### src/rtl/traffic_light_monitor.sv
// Passive checker on the red/yellow/green lamp stream: decodes the phase and flags
// illegal lamp codes, out-of-order transitions and wrong dwell times.
module traffic_light_monitor #(
  parameter int DWELL = 10,
  parameter int CW    = 8
) (
  input  logic          clk,
  input  logic          rst_n,
  input  logic          red,
  input  logic          yellow,
  input  logic          green,
  output logic [1:0]    phase,
  output logic          locked,
  output logic          err_lamp,
  output logic          err_order,
  output logic          err_dwell,
  output logic          err_sticky,
  output logic [CW-1:0] cycle_count
);

  typedef enum logic [1:0] {UNSYNC, SEEN, TRACK} st_e;

  localparam logic [1:0]    PH_RED    = 2'b00;
  localparam logic [1:0]    PH_GREEN  = 2'b01;
  localparam logic [1:0]    PH_YELLOW = 2'b10;
  localparam logic [1:0]    PH_NONE   = 2'b11;
  localparam logic [CW-1:0] DWELL_C   = CW'(DWELL);
  localparam logic [CW-1:0] ONE_C     = CW'(1);

  function automatic logic [CW-1:0] sat_inc(input logic [CW-1:0] v);
    return (&v) ? v : v + ONE_C;
  endfunction

  function automatic logic next_ok(input logic [1:0] from_ph, input logic [1:0] to_ph);
    case (from_ph)
      PH_RED:    return to_ph == PH_GREEN;
      PH_GREEN:  return to_ph == PH_YELLOW;
      PH_YELLOW: return to_ph == PH_RED;
      default:   return 1'b0;
    endcase
  endfunction

  st_e           st_q, st_d;
  logic [1:0]    cur_q, cur_d;
  logic [CW-1:0] run_q, run_d;
  logic          over_q, over_d;
  logic [1:0]    phase_q, phase_d;
  logic          locked_q, locked_d;
  logic          err_lamp_q, err_lamp_d;
  logic          err_order_q, err_order_d;
  logic          err_dwell_q, err_dwell_d;
  logic          err_sticky_q, err_sticky_d;
  logic [CW-1:0] cycle_count_q, cycle_count_d;

  logic          samp_legal;
  logic [1:0]    samp;

  always_comb begin
    samp_legal = 1'b1;
    samp       = PH_NONE;
    case ({red, green, yellow})
      3'b100:  samp = PH_RED;
      3'b010:  samp = PH_GREEN;
      3'b001:  samp = PH_YELLOW;
      default: samp_legal = 1'b0;
    endcase
  end

  always_comb begin
    st_d          = st_q;
    cur_d         = cur_q;
    run_d         = run_q;
    over_d        = over_q;
    cycle_count_d = cycle_count_q;
    err_lamp_d    = 1'b0;
    err_order_d   = 1'b0;
    err_dwell_d   = 1'b0;

    case (st_q)
      UNSYNC: begin
        // Illegal codes are ignored here so an all-dark lamp head after reset is not an error.
        if (samp_legal) begin
          cur_d  = samp;
          run_d  = ONE_C;
          over_d = 1'b0;
          st_d   = SEEN;
        end
      end
      SEEN, TRACK: begin
        if (!samp_legal) begin
          err_lamp_d = 1'b1;
          st_d       = UNSYNC;
          run_d      = '0;
          over_d     = 1'b0;
        end else if (samp == cur_q) begin
          run_d = sat_inc(run_q);
          if (st_q == TRACK && run_q == DWELL_C && !over_q) begin
            err_dwell_d = 1'b1;
            over_d      = 1'b1;
          end
        end else begin
          cur_d  = samp;
          run_d  = ONE_C;
          over_d = 1'b0;
          if (st_q == SEEN) begin
            // The first observed phase is partial, so only ordering is judged.
            if (next_ok(cur_q, samp)) st_d = TRACK;
            else                      err_order_d = 1'b1;
          end else begin
            err_order_d = !next_ok(cur_q, samp);
            err_dwell_d = (run_q < DWELL_C) && !over_q;
            if (cur_q == PH_YELLOW && samp == PH_RED)
              cycle_count_d = sat_inc(cycle_count_q);
          end
        end
      end
      default: st_d = UNSYNC;
    endcase

    phase_d      = (st_d == UNSYNC) ? PH_NONE : cur_d;
    locked_d     = (st_d == TRACK);
    err_sticky_d = err_sticky_q | err_lamp_d | err_order_d | err_dwell_d;
  end

  always_ff @(posedge clk or negedge rst_n) begin
    if (!rst_n) begin
      st_q          <= UNSYNC;
      cur_q         <= PH_RED;
      run_q         <= '0;
      over_q        <= 1'b0;
      phase_q       <= PH_NONE;
      locked_q      <= 1'b0;
      err_lamp_q    <= 1'b0;
      err_order_q   <= 1'b0;
      err_dwell_q   <= 1'b0;
      err_sticky_q  <= 1'b0;
      cycle_count_q <= '0;
    end else begin
      st_q          <= st_d;
      cur_q         <= cur_d;
      run_q         <= run_d;
      over_q        <= over_d;
      phase_q       <= phase_d;
      locked_q      <= locked_d;
      err_lamp_q    <= err_lamp_d;
      err_order_q   <= err_order_d;
      err_dwell_q   <= err_dwell_d;
      err_sticky_q  <= err_sticky_d;
      cycle_count_q <= cycle_count_d;
    end
  end

  assign phase       = phase_q;
  assign locked      = locked_q;
  assign err_lamp    = err_lamp_q;
  assign err_order   = err_order_q;
  assign err_dwell   = err_dwell_q;
  assign err_sticky  = err_sticky_q;
  assign cycle_count = cycle_count_q;

endmodule

### config.mk
export PLATFORM = ihp-sg13g2
export DESIGN_NAME = traffic_light_monitor
export DESIGN_NICKNAME = d
export VERILOG_FILES = /design/src/rtl/traffic_light_monitor.sv
export SDC_FILE = /design/constraint.sdc
export NUM_CORES = 1
export LEC_CHECK = 0
export ABC_AREA = 1
export BUFFER_PORTS_ARGS = -buffer_cell sg13g2_buf_2
export CORE_MARGIN = 24
export CORE_UTILIZATION = 50
export DETAILED_ROUTE_END_ITERATION = 10
export GPL_TIMING_DRIVEN = 0
export PLACE_DENSITY = 0.83
export SLEW_MARGIN = 5
export SYNTH_ARGS = -nofsm -noshare
export SYNTH_HDL_FRONTEND = slang
export SYNTH_SLANG_ARGS = --single-unit
### constraint.sdc
create_clock -name clk -period 2.51 [get_ports clk]
set_clock_uncertainty 0.05 [all_clocks]
set_input_delay 0.502 -clock clk [delete_from_list [all_inputs] [get_ports clk]]
set_output_delay 0.502 -clock clk [all_outputs]
set_load 0.01 [all_outputs]
==> flow_summary.json, run 1 <==
{
  "drv_slew": 0,
  "finalCriticalPeriod_ns": 1.54,
  "power_density_nw_per_um2": 299,
  "tap_cells": 0,
  "finalSetupTns_ns": 0,
  "cts_inserted_buffers": 5,
  "crit_chain": "buf_2 -> nor3_1 -> a21oi_2 -> xnor2_1 -> nand3_1 -> nand2_2 -> buf_1 -> inv_1 -> a21oi_1",
  "route.metal4.wl_um": 115,
  "yosysWarnings": 1,
  "finalHoldViolCount": 0,
  "setup_violations": 0,
  "min_path_type": "reg2reg",
  "syn-mean-instance-area_um2": 14.7,
  "cts_tree": "built",
  "fin_crit_sh_pct": 61.4,
  "clockBufferDepth": 2,
  "max_cap_violations": 0,
  "worst_pin_slew_ns": 0.234,
  "die-area_um2": 14100,
  "antenna_left": 0,
  "cp.arrival_ns": 1.56,
  "initial_core_util_pct": 52.3,
  "area.growth.synth_to_final_pct": 11.4,
  "reg2reg_depth": 10,
  "io_buffers": 19,
  "chipWidth_um": 119,
  "rsz0062_at_grt": "false",
  "die_y_um": 119,
  "yosysUniqueCellTypes": 21,
  "core_area_um2": 4800,
  "ys.flop_type": "dfrbpq_1",
  "drv_fanout": 0,
  "synth_xor_area_share_pct": 4.04,
  "use_metal3_pct": 6.97,
  "grtUsageTotal_pct": 4.33,
  "ys_seq_area_share_pct": 52.6,
  "synth_top_area_share_pct": 52.6,
  "cts_setup_buffers": 0,
  "utilization_pct": 58.3,
  "fin_nets": 207,
  "critPathMaxFanout": 8,
  "critPathKind": "in2reg",
  "routabilityCongestion": 0.510,
  "yosysTopAreaCell": "dfrbpq_1",
  "cts.sinks": 27,
  "vias": 1153,
  "metal2_length_mm": 2.02,
  "cp.required_ns": 2.53,
  "outcome": "complete, no violations",
  "synthSimpleGateAreaFrac_pct": 31.5,
  "grt_pass1_wl_mm": 6.70,
  "antenna_found_initial": 0,
  "num_rows": 18,
  "timing.fmax_mhz": 649,
  "clockRootBuffer": "buf_4",
  "hold_buffers": 0,
  "slowest_stage": "nor3_1",
  "top_usage_layer": "Metal2",
  "max_stage_delay_ns": 0.22,
  "cp-start-kind": "input port",
  "synthesis.nets": 176,
  "synth_seq_cells": 27,
  "htreeDepth": 2,
  "wl_metal3_mm": 1.89,
  "overflow": 0,
  "pin_count": 20,
  "drt-initial-drc-count": 96,
  "wire_per_inst_um": 20.0,
  "clk_latency_ns": 0.20,
  "antenna_cells": 0,
  "gr-usage-metal2_pct": 10.8,
  "clkTransAtPathRegs_ns": 0.05,
  "dr.pass1.iters": 4,
  "drc": 0,
  "drive_above_1_share_pct": 18.4,
  "synth_mux_area_share_pct": 0,
  "synth_common_cells": "27 x dfrbpq_1, 27 x inv_1, 26 x nand3_1",
  "ctsResizeCount": 0,
  "slew_headroom_pct": 90.7,
  "synth_compound_area_share_pct": 4.91,
  "first_global_vias": 1126,
  "grt_start_max_net_pins": 9,
  "syn-instance-count": 171,
  "worstSetupEndpointType": "flop",
  "ir_drop_uv": 2050,
  "synth_comb_area_leader": "simple AND/OR/NAND/NOR gates",
  "grt.metal4_usage_pct": 0,
  "routed_wl_mm": 4.03,
  "synth_area_leaders": "dfrbpq_1 53%, nand3_1 9.4%, nand2_1 7.2%",
  "syn_area_um2": 2510,
  "post-dp-hpwl_mm": 3.20,
  "p_leak_nw": 138,
  "whs_path_depth": 1,
  "via_per_inst": 5.74
}
-- report_power, final --
part           switching [W]  internal (W)  total (W)
registers         0.00000738      0.000595   0.000602
clock network      0.0000895     0.0000749   0.000165
logic              0.0000455     0.0000259  0.0000714
total               0.000142      0.000696   0.000838
-- placed cells by master, fill, tap and decap left out --
| cell type | count |
|---|---|
| nand2_1 | 25 |
| dfrbpq_1 | 27 |
| nor2b_1 | 3 |
| buf_4 | 5 |
| o21ai_1 | 4 |
| inv_4 | 1 |
| nand4_1 | 1 |
| inv_2 | 1 |
| xor2_1 | 2 |
| nor2_1 | 20 |
| a21oi_2 | 1 |
| buf_1 | 5 |
| nor4_1 | 1 |
| nand2_2 | 5 |
| nor3_1 | 2 |
| and2_1 | 2 |
| inv_1 | 28 |
| nand2b_1 | 5 |
| xnor2_1 | 5 |
| nor2_2 | 4 |
| buf_2 | 20 |
| a21oi_1 | 8 |
| nand3_1 | 26 |
-- sequential cells by signal (all words and copies together), names as in the netlist --
signal       count
run_q            8
st_q             1
err_sticky       1
locked           1
err_dwell        1
err_order        1
cur_q            2
cycle_count      8
err_lamp         1
phase            2
over_q           1
-- metal layers --
| metal | share of wire [%] | up-vias |
|---|---|---|
| Metal1 | - | 616 |
| Metal2 | 50 | 519 |
| Metal5 | 0 | - |
| Metal4 | 2.9 | 0 |
| Metal3 | 47 | 18 |
-- path summary, 6_finish.rpt --
path / start / end / slack (ns)
setup / recovery: green / over_q$_DFFE_PN0P_ / 0.97
hold / removal: cycle_count[4]$_DFFE_PN0P_ / cycle_count[4]$_DFFE_PN0P_ / 0.25
setup reg to reg: st_q[0]$_DFF_PN0_ / over_q$_DFFE_PN0P_ / 1.20
hold reg to reg: cycle_count[4]$_DFFE_PN0P_ / cycle_count[4]$_DFFE_PN0P_ / 0.25
max in group asynchronous: rst_n / phase[0]$_DFF_PN1_ / 1.54
min in group asynchronous: rst_n / cycle_count[5]$_DFFE_PN0P_ / 0.59
-- through the flow --
stage / instance area [µm²] / hold WS, ns / setup WS [ns] / total power (W) / std cells
floorplan: 2510 / 0.226 / 1.13 / 0.000654 / 171
detailed placement: 2720 / 0.242 / 0.781 / 0.000681 / 195
finish: 2800 / 0.255 / 0.970 / 0.000838 / 201
global route: 2800 / 0.275 / 0.839 / 0.000871 / 201
CTS: 2800 / 0.256 / 0.999 / 0.000844 / 201
global placement: 2690 / 0.230 / 0.885 / 0.000677 / 190
-- logic make-up (layout without fill, tap and decap cells) --
logic type	count (synthesis)	in the layout
buffers and inverters	30	60
flip-flops	27	27
AO/OA/AOI/OAI	13	13
AND/OR/NAND/NOR	94	94
XOR/XNOR	7	7
-- worst max-delay path, delay by kind of cell --
kind,cells,cell delay (ns)
AOI/OAI and AO/OA,2,0.16
xor gates and xnor gates,1,0.15
buffers and inverters,3,0.33
and+or+nand+nor,3,0.42
-- cell type report --
cell class / instances / area [µm²]
inverters: 29 / 165
repair buffers: 24 / 209
clock buffers: 5 / 72.6
fillers: 258 / 2000
multi-input cells: 114 / 1020
flip-flops and latches: 27 / 1320
clock inverters: 1 / 5.44
plain buffers: 1 / 9.07
Power figures use the tool's default switching activity.
==> run 2, diff against run 1 <==
--- a/config.mk
+++ b/config.mk
@@ -5,13 +5,13 @@
 export SDC_FILE = /design/constraint.sdc
 export NUM_CORES = 1
 export LEC_CHECK = 0
-export ABC_AREA = 1
+export ABC_AREA = 0
 export BUFFER_PORTS_ARGS = -buffer_cell sg13g2_buf_2
 export CORE_MARGIN = 24
 export CORE_UTILIZATION = 50
 export DETAILED_ROUTE_END_ITERATION = 10
 export GPL_TIMING_DRIVEN = 0
-export PLACE_DENSITY = 0.83
+export PLACE_DENSITY = 0.84
 export SLEW_MARGIN = 5
 export SYNTH_ARGS = -nofsm -noshare
 export SYNTH_HDL_FRONTEND = slang
==> constraint.sdc (replaced) <==
create_clock -name clk -period 1.4 [get_ports clk]
set_clock_uncertainty 0.05 [all_clocks]
set_input_delay 0.28 -clock clk [delete_from_list [all_inputs] [get_ports clk]]
set_output_delay 0.28 -clock clk [all_outputs]
set_load 0.01 [all_outputs]
==> flow_summary.json, run 2 <==
{
  "outcome": "complete, no violations",
  "num_rows": 19,
  "routabilityCongestion": 0.494,
  "ys.flop_type": "dfrbpq_1",
  "synth_seq_cells": 27,
  "routed_wl_mm": 5.52,
  "yosysUniqueCellTypes": 33,
  "finalSetupTns_ns": 0,
  "cts_tree": "built",
  "drc": 0,
  "max_cap_violations": 0,
  "first_global_vias": 1485,
  "finalCriticalPeriod_ns": 1.35,
  "power_density_nw_per_um2": 474,
  "cp.required_ns": 1.41,
  "grt_pass1_wl_mm": 9.09,
  "hold_buffers": 0,
  "holdPathEnd": "cycle_count[4]$_DFFE_PN0P_",
  "grtUsageTotal_pct": 4.89,
  "clockBufferDepth": 2,
  "chipWidth_um": 126,
  "syn-mean-instance-area_um2": 15.6,
  "synth_top_area_share_pct": 43.6,
  "pin_count": 20,
  "antenna_found_initial": 0,
  "drive_above_1_share_pct": 20.9,
  "syn-instance-count": 194,
  "wl_metal3_mm": 2.28,
  "utilization_pct": 62.4,
  "post-dp-hpwl_mm": 4.21,
  "timing.fmax_mhz": 739,
  "min_path_type": "reg2reg",
  "pre_cts_slack_ns": -0.387,
  "r2r_slack_ns": 0.10,
  "io_buffers": 19,
  "initial_core_util_pct": 54.3,
  "whs_path_depth": 1,
  "slew_headroom_pct": 88.6,
  "synth_area_leaders": "dfrbpq_1 44%, o21ai_1 6.6%, nor3_1 5.1%",
  "area.growth.synth_to_final_pct": 15.0,
  "clockRootBuffer": "buf_4",
  "cp.arrival_ns": 1.36,
  "synth.most_common_cell": "dfrbpq_1",
  "cts_inserted_buffers": 5,
  "drv_slew": 0,
  "cp-start-kind": "input port",
  "clkTransAtPathRegs_ns": 0.05,
  "cts.sinks": 27,
  "tap_cells": 0,
  "clk_latency_ns": 0.19,
  "syn_area_um2": 3030,
  "critPathKind": "in2reg",
  "drv_fanout": 0,
  "crit-reg2reg-launch": "cur_q[0]$_DFF_PN0_",
  "ir_drop_uv": 3560,
  "min_from": "cycle_count[4]$_DFFE_PN0P_",
  "rr_endpoint": "run_q[6]$_DFFE_PN0P_",
  "worstSetupEndpointType": "flop",
  "synthesis.nets": 199,
  "layout_setup_ws_ns": 0.0464,
  "route.metal4.wl_um": 138,
  "vias": 1518,
  "die_y_um": 126,
  "setup_violations": 0,
  "wire_per_inst_um": 23.1,
  "synth_common_cells": "27 x dfrbpq_1, 22 x o21ai_1, 17 x nor3_1",
  "most-common-layout-cells": "27 x buf_2, 27 x dfrbpq_1, 22 x o21ai_1",
  "worst_pin_slew_ns": 0.286,
  "overflow": 0,
  "reg2reg_depth": 7,
  "antenna_cells": 0,
  "grt_start_max_net_pins": 9,
  "yosysTopAreaCell": "dfrbpq_1",
  "p_leak_nw": 152,
  "fin_nets": 245,
  "dr.pass1.iters": 4,
  "fin_crit_sh_pct": 96.7,
  "antenna_left": 0,
  "core_area_um2": 5580,
  "ys_seq_area_share_pct": 43.6,
  "yosysWarnings": 1,
  "finalHoldViolCount": 0,
  "metal2_length_mm": 3.10,
  "die-area_um2": 15800,
  "critPathMaxFanout": 8,
  "via_per_inst": 6.35,
  "htreeDepth": 2,
  "drt-initial-drc-count": 96
}
run 2: changes by cell type in the layout (fill, tap and decap cells not counted), sizes merged, moves of 12 or more:
cell	delta
buf	+25
inv	-13
nand2	-22
nand3	-18
nor2	-12
nor3	+15
o21ai	+18
run 2: metrics by stage:
stage	instances	power, W	cell area (µm²)	hold WS [ns]
after global placement	213	0.00133	3210	0.226
after global routing	239	0.00171	3490	0.266
after floorplan	194	0.00127	3030	0.209
final	239	0.00165	3490	0.238
after CTS	234	0.00164	3410	0.243
after detailed placement	228	0.00135	3310	0.231
run 2: kinds of logic after synthesis:
kind of cell / after synthesis / synth area share, %
simple gates: 80 / 25.1
compound gates: 49 / 16.6
mux: 1 / 0.598
flops: 27 / 43.6
xor+xnor: 10 / 4.79
buf+inv: 27 / 9.33
run 2: final cells by class:
cell class	instances	area (µm²)
Buffer	11	198
Fill cell	287	2100
Timing Repair Buffer	39	361
Clock inverter	1	5.44
Inverter	16	87.1
Multi-Input combinational cell	140	1440
Clock buffer	5	72.6
Sequential cell	27	1320
run 2: how the worst max path moves through the flow:
| stage | start | endpoint | cells after the start |
|---|---|---|---|
| finish | yellow | run_q[6]$_DFFE_PN0P_ | 10 |
| global route | yellow | run_q[6]$_DFFE_PN0P_ | 10 |
| CTS | yellow | run_q[6]$_DFFE_PN0P_ | 10 |
| detailed placement | red | run_q[6]$_DFFE_PN0P_ | 12 |
| global placement | yellow | run_q[5]$_DFFE_PN0P_ | 7 |
| floorplan | yellow | run_q[5]$_DFFE_PN0P_ | 7 |
run 2: metal layers:
layer,track usage [%],vias up,part of all wire (%)
Metal1,-,797,-
Metal2,12.9,684,56
Metal3,7.33,37,41
Metal4,0,0,2.5
Metal5,0,-,0
run 2: report_power, final:
part	internal (W)	switching [W]	total [W]
logic	0.000123	0.000142	0.000266
registers	0.00107	0.0000217	0.00109
clock network	0.000134	0.000161	0.000295
total	0.00133	0.000325	0.00165
run 2: critical path, stage by stage:
cell	delay [ns]
buf_2	0.08
buf_8	0.08
buf_4	0.11
xor2_1	0.12
nand3b_1	0.15
a21oi_2	0.14
buf_8	0.10
buf_4	0.11
o21ai_1	0.08
a22oi_1	0.10
run 2: repair_timing:
item	CTS	global route
setup buffers	0	5
endpoints found under the setup margin	9	8
cloned	0	0
pin swaps	0	2
hold endpoints to repair	0	0
resized for setup	7	10
==> run 3, diff against run 2 <==
--- a/config.mk
+++ b/config.mk
@@ -7,10 +7,8 @@
 export LEC_CHECK = 0
 export ABC_AREA = 0
 export BUFFER_PORTS_ARGS = -buffer_cell sg13g2_buf_2
-export CORE_MARGIN = 24
 export CORE_UTILIZATION = 50
 export DETAILED_ROUTE_END_ITERATION = 10
-export GPL_TIMING_DRIVEN = 0
 export PLACE_DENSITY = 0.84
 export SLEW_MARGIN = 5
 export SYNTH_ARGS = -nofsm -noshare
==> flow_summary.json, run 3 (synthesis results as in run 2) <==
{
  "timing.fmax_mhz": 826,
  "cp-start-kind": "flop",
  "min_path_type": "reg2reg",
  "clockRootBuffer": "buf_4",
  "setup_violations": 0,
  "slew_headroom_pct": 88.7,
  "initial_core_util_pct": 51.9,
  "cp.required_ns": 1.42,
  "fin_crit_sh_pct": 86.4,
  "drt-initial-drc-count": 89,
  "antenna_found_initial": 0,
  "io_buffers": 19,
  "layout_setup_ws_ns": 0.190,
  "grt_start_max_net_pins": 9,
  "crit-reg2reg-launch": "locked$_DFF_PN0_",
  "drv_slew": 0,
  "routed_wl_mm": 5.04,
  "post-dp-hpwl_mm": 3.95,
  "ctsResizeCount": 0,
  "whs_ns": 0.236,
  "r2r_slack_ns": 0.19,
  "routabilityCongestion": 0.448,
  "outcome": "complete, no violations",
  "worst_pin_slew_ns": 0.283,
  "rsz0062_at_grt": "false",
  "htreeDepth": 2,
  "cp.arrival_ns": 1.23,
  "drive_above_1_share_pct": 14.7,
  "finalCriticalPeriod_ns": 1.21,
  "wire_per_inst_um": 21.8,
  "clkTransAtPathRegs_ns": 0.05,
  "antenna_left": 0,
  "rr_endpoint": "run_q[4]$_DFFE_PN0P_",
  "hold_buffers": 0,
  "vias": 1475,
  "first_global_vias": 1406,
  "clk_latency_ns": 0.20,
  "tap_cells": 0,
  "finalSetupTns_ns": 0,
  "die-area_um2": 12700,
  "ir_drop_uv": 2780,
  "layout_commonest_cell": "dfrbpq_1",
  "holdPathEnd": "over_q$_DFFE_PN0P_",
  "dr.pass1.iters": 4,
  "cts_setup_buffers": 0,
  "most-common-layout-cells": "27 x dfrbpq_1, 22 x o21ai_1, 22 x buf_2",
  "worstSetupEndpointType": "flop",
  "pin_count": 20,
  "power_density_nw_per_um2": 489,
  "cts.sinks": 27,
  "drv_fanout": 0,
  "cts_tree": "built",
  "overflow": 0,
  "pre_cts_slack_ns": 0.0284,
  "finalHoldViolCount": 0,
  "grtUsageTotal_pct": 5.61,
  "whs_path_depth": 2,
  "num_rows": 20,
  "fin_nets": 237,
  "die_y_um": 113,
  "cts_inserted_buffers": 5,
  "grt_pass1_wl_mm": 8.08,
  "min_from": "over_q$_DFFE_PN0P_",
  "chipWidth_um": 113,
  "antenna_cells": 0,
  "critPathKind": "reg2reg",
  "clockBufferDepth": 2,
  "via_per_inst": 6.39,
  "core_area_um2": 5840,
  "p_leak_nw": 174,
  "drc": 0,
  "max_cap_violations": 0,
  "area.growth.synth_to_final_pct": 8.25,
  "reg2reg_depth": 6,
  "critPathMaxFanout": 8
}
==> run 3: cell type report <==
type	instances	area, µm²
fillers	325	2560
repair buffers	42	368
clock inverters	1	5.44
flip-flops and latches	27	1320
clock buffers	5	72.6
multi-input cells	140	1430
inverters	16	87.1
==> run 3: per-layer routing <==
layer / track usage, % / up-vias / wire length [µm] / share of wire, %
Metal2: 14.7 / 663 / 2840 / 56
Metal1: - / 783 / - / -
Metal4: 0 / 0 / 101 / 2.0
Metal3: 8.49 / 29 / 2100 / 42
Metal5: 0 / - / 0 / 0
==> run 3: stage by stage <==
step                      cells  util, %  instance area (µm²)  power (W)
after floorplan             194        -                 3030    0.00127
after global placement      225     54.9                 3210    0.00132
after detailed placement    225     54.9                 3210    0.00132
after CTS                   231     56.2                 3280    0.00161
after global routing        231     56.2                 3280    0.00166
final                       231     56.2                 3280    0.00160
==> run 3: critical path, stage by stage (launching register included) <==
cell and delay [ns]:
dfrbpq_1 0.28, xnor2_1 0.17, buf_1 0.13, buf_1 0.13, nor3_1 0.15, o21ai_1 0.08, a22oi_1 0.09
==> run 3: worst max-delay path by stage <==
stage | start | to | cells after the start
6_report | locked$_DFF_PN0_ | run_q[4]$_DFFE_PN0P_ | 6
5_1_grt | st_q[0]$_DFF_PN0_ | cycle_count[4]$_DFFE_PN0P_ | 5
4_1_cts | st_q[0]$_DFF_PN0_ | cycle_count[4]$_DFFE_PN0P_ | 5
3_5_place_dp | yellow | run_q[4]$_DFFE_PN0P_ | 8
3_3_place_gp | yellow | cycle_count[2]$_DFFE_PN0P_ | 6
2_1_floorplan | yellow | run_q[5]$_DFFE_PN0P_ | 7
==> run 3: report_power, final <==
group | internal, W | total (W) | switching (W)
clock | 0.000134 | 0.000293 | 0.000159
combinational | 0.0000870 | 0.000216 | 0.000129
sequential | 0.00107 | 0.00110 | 0.0000241
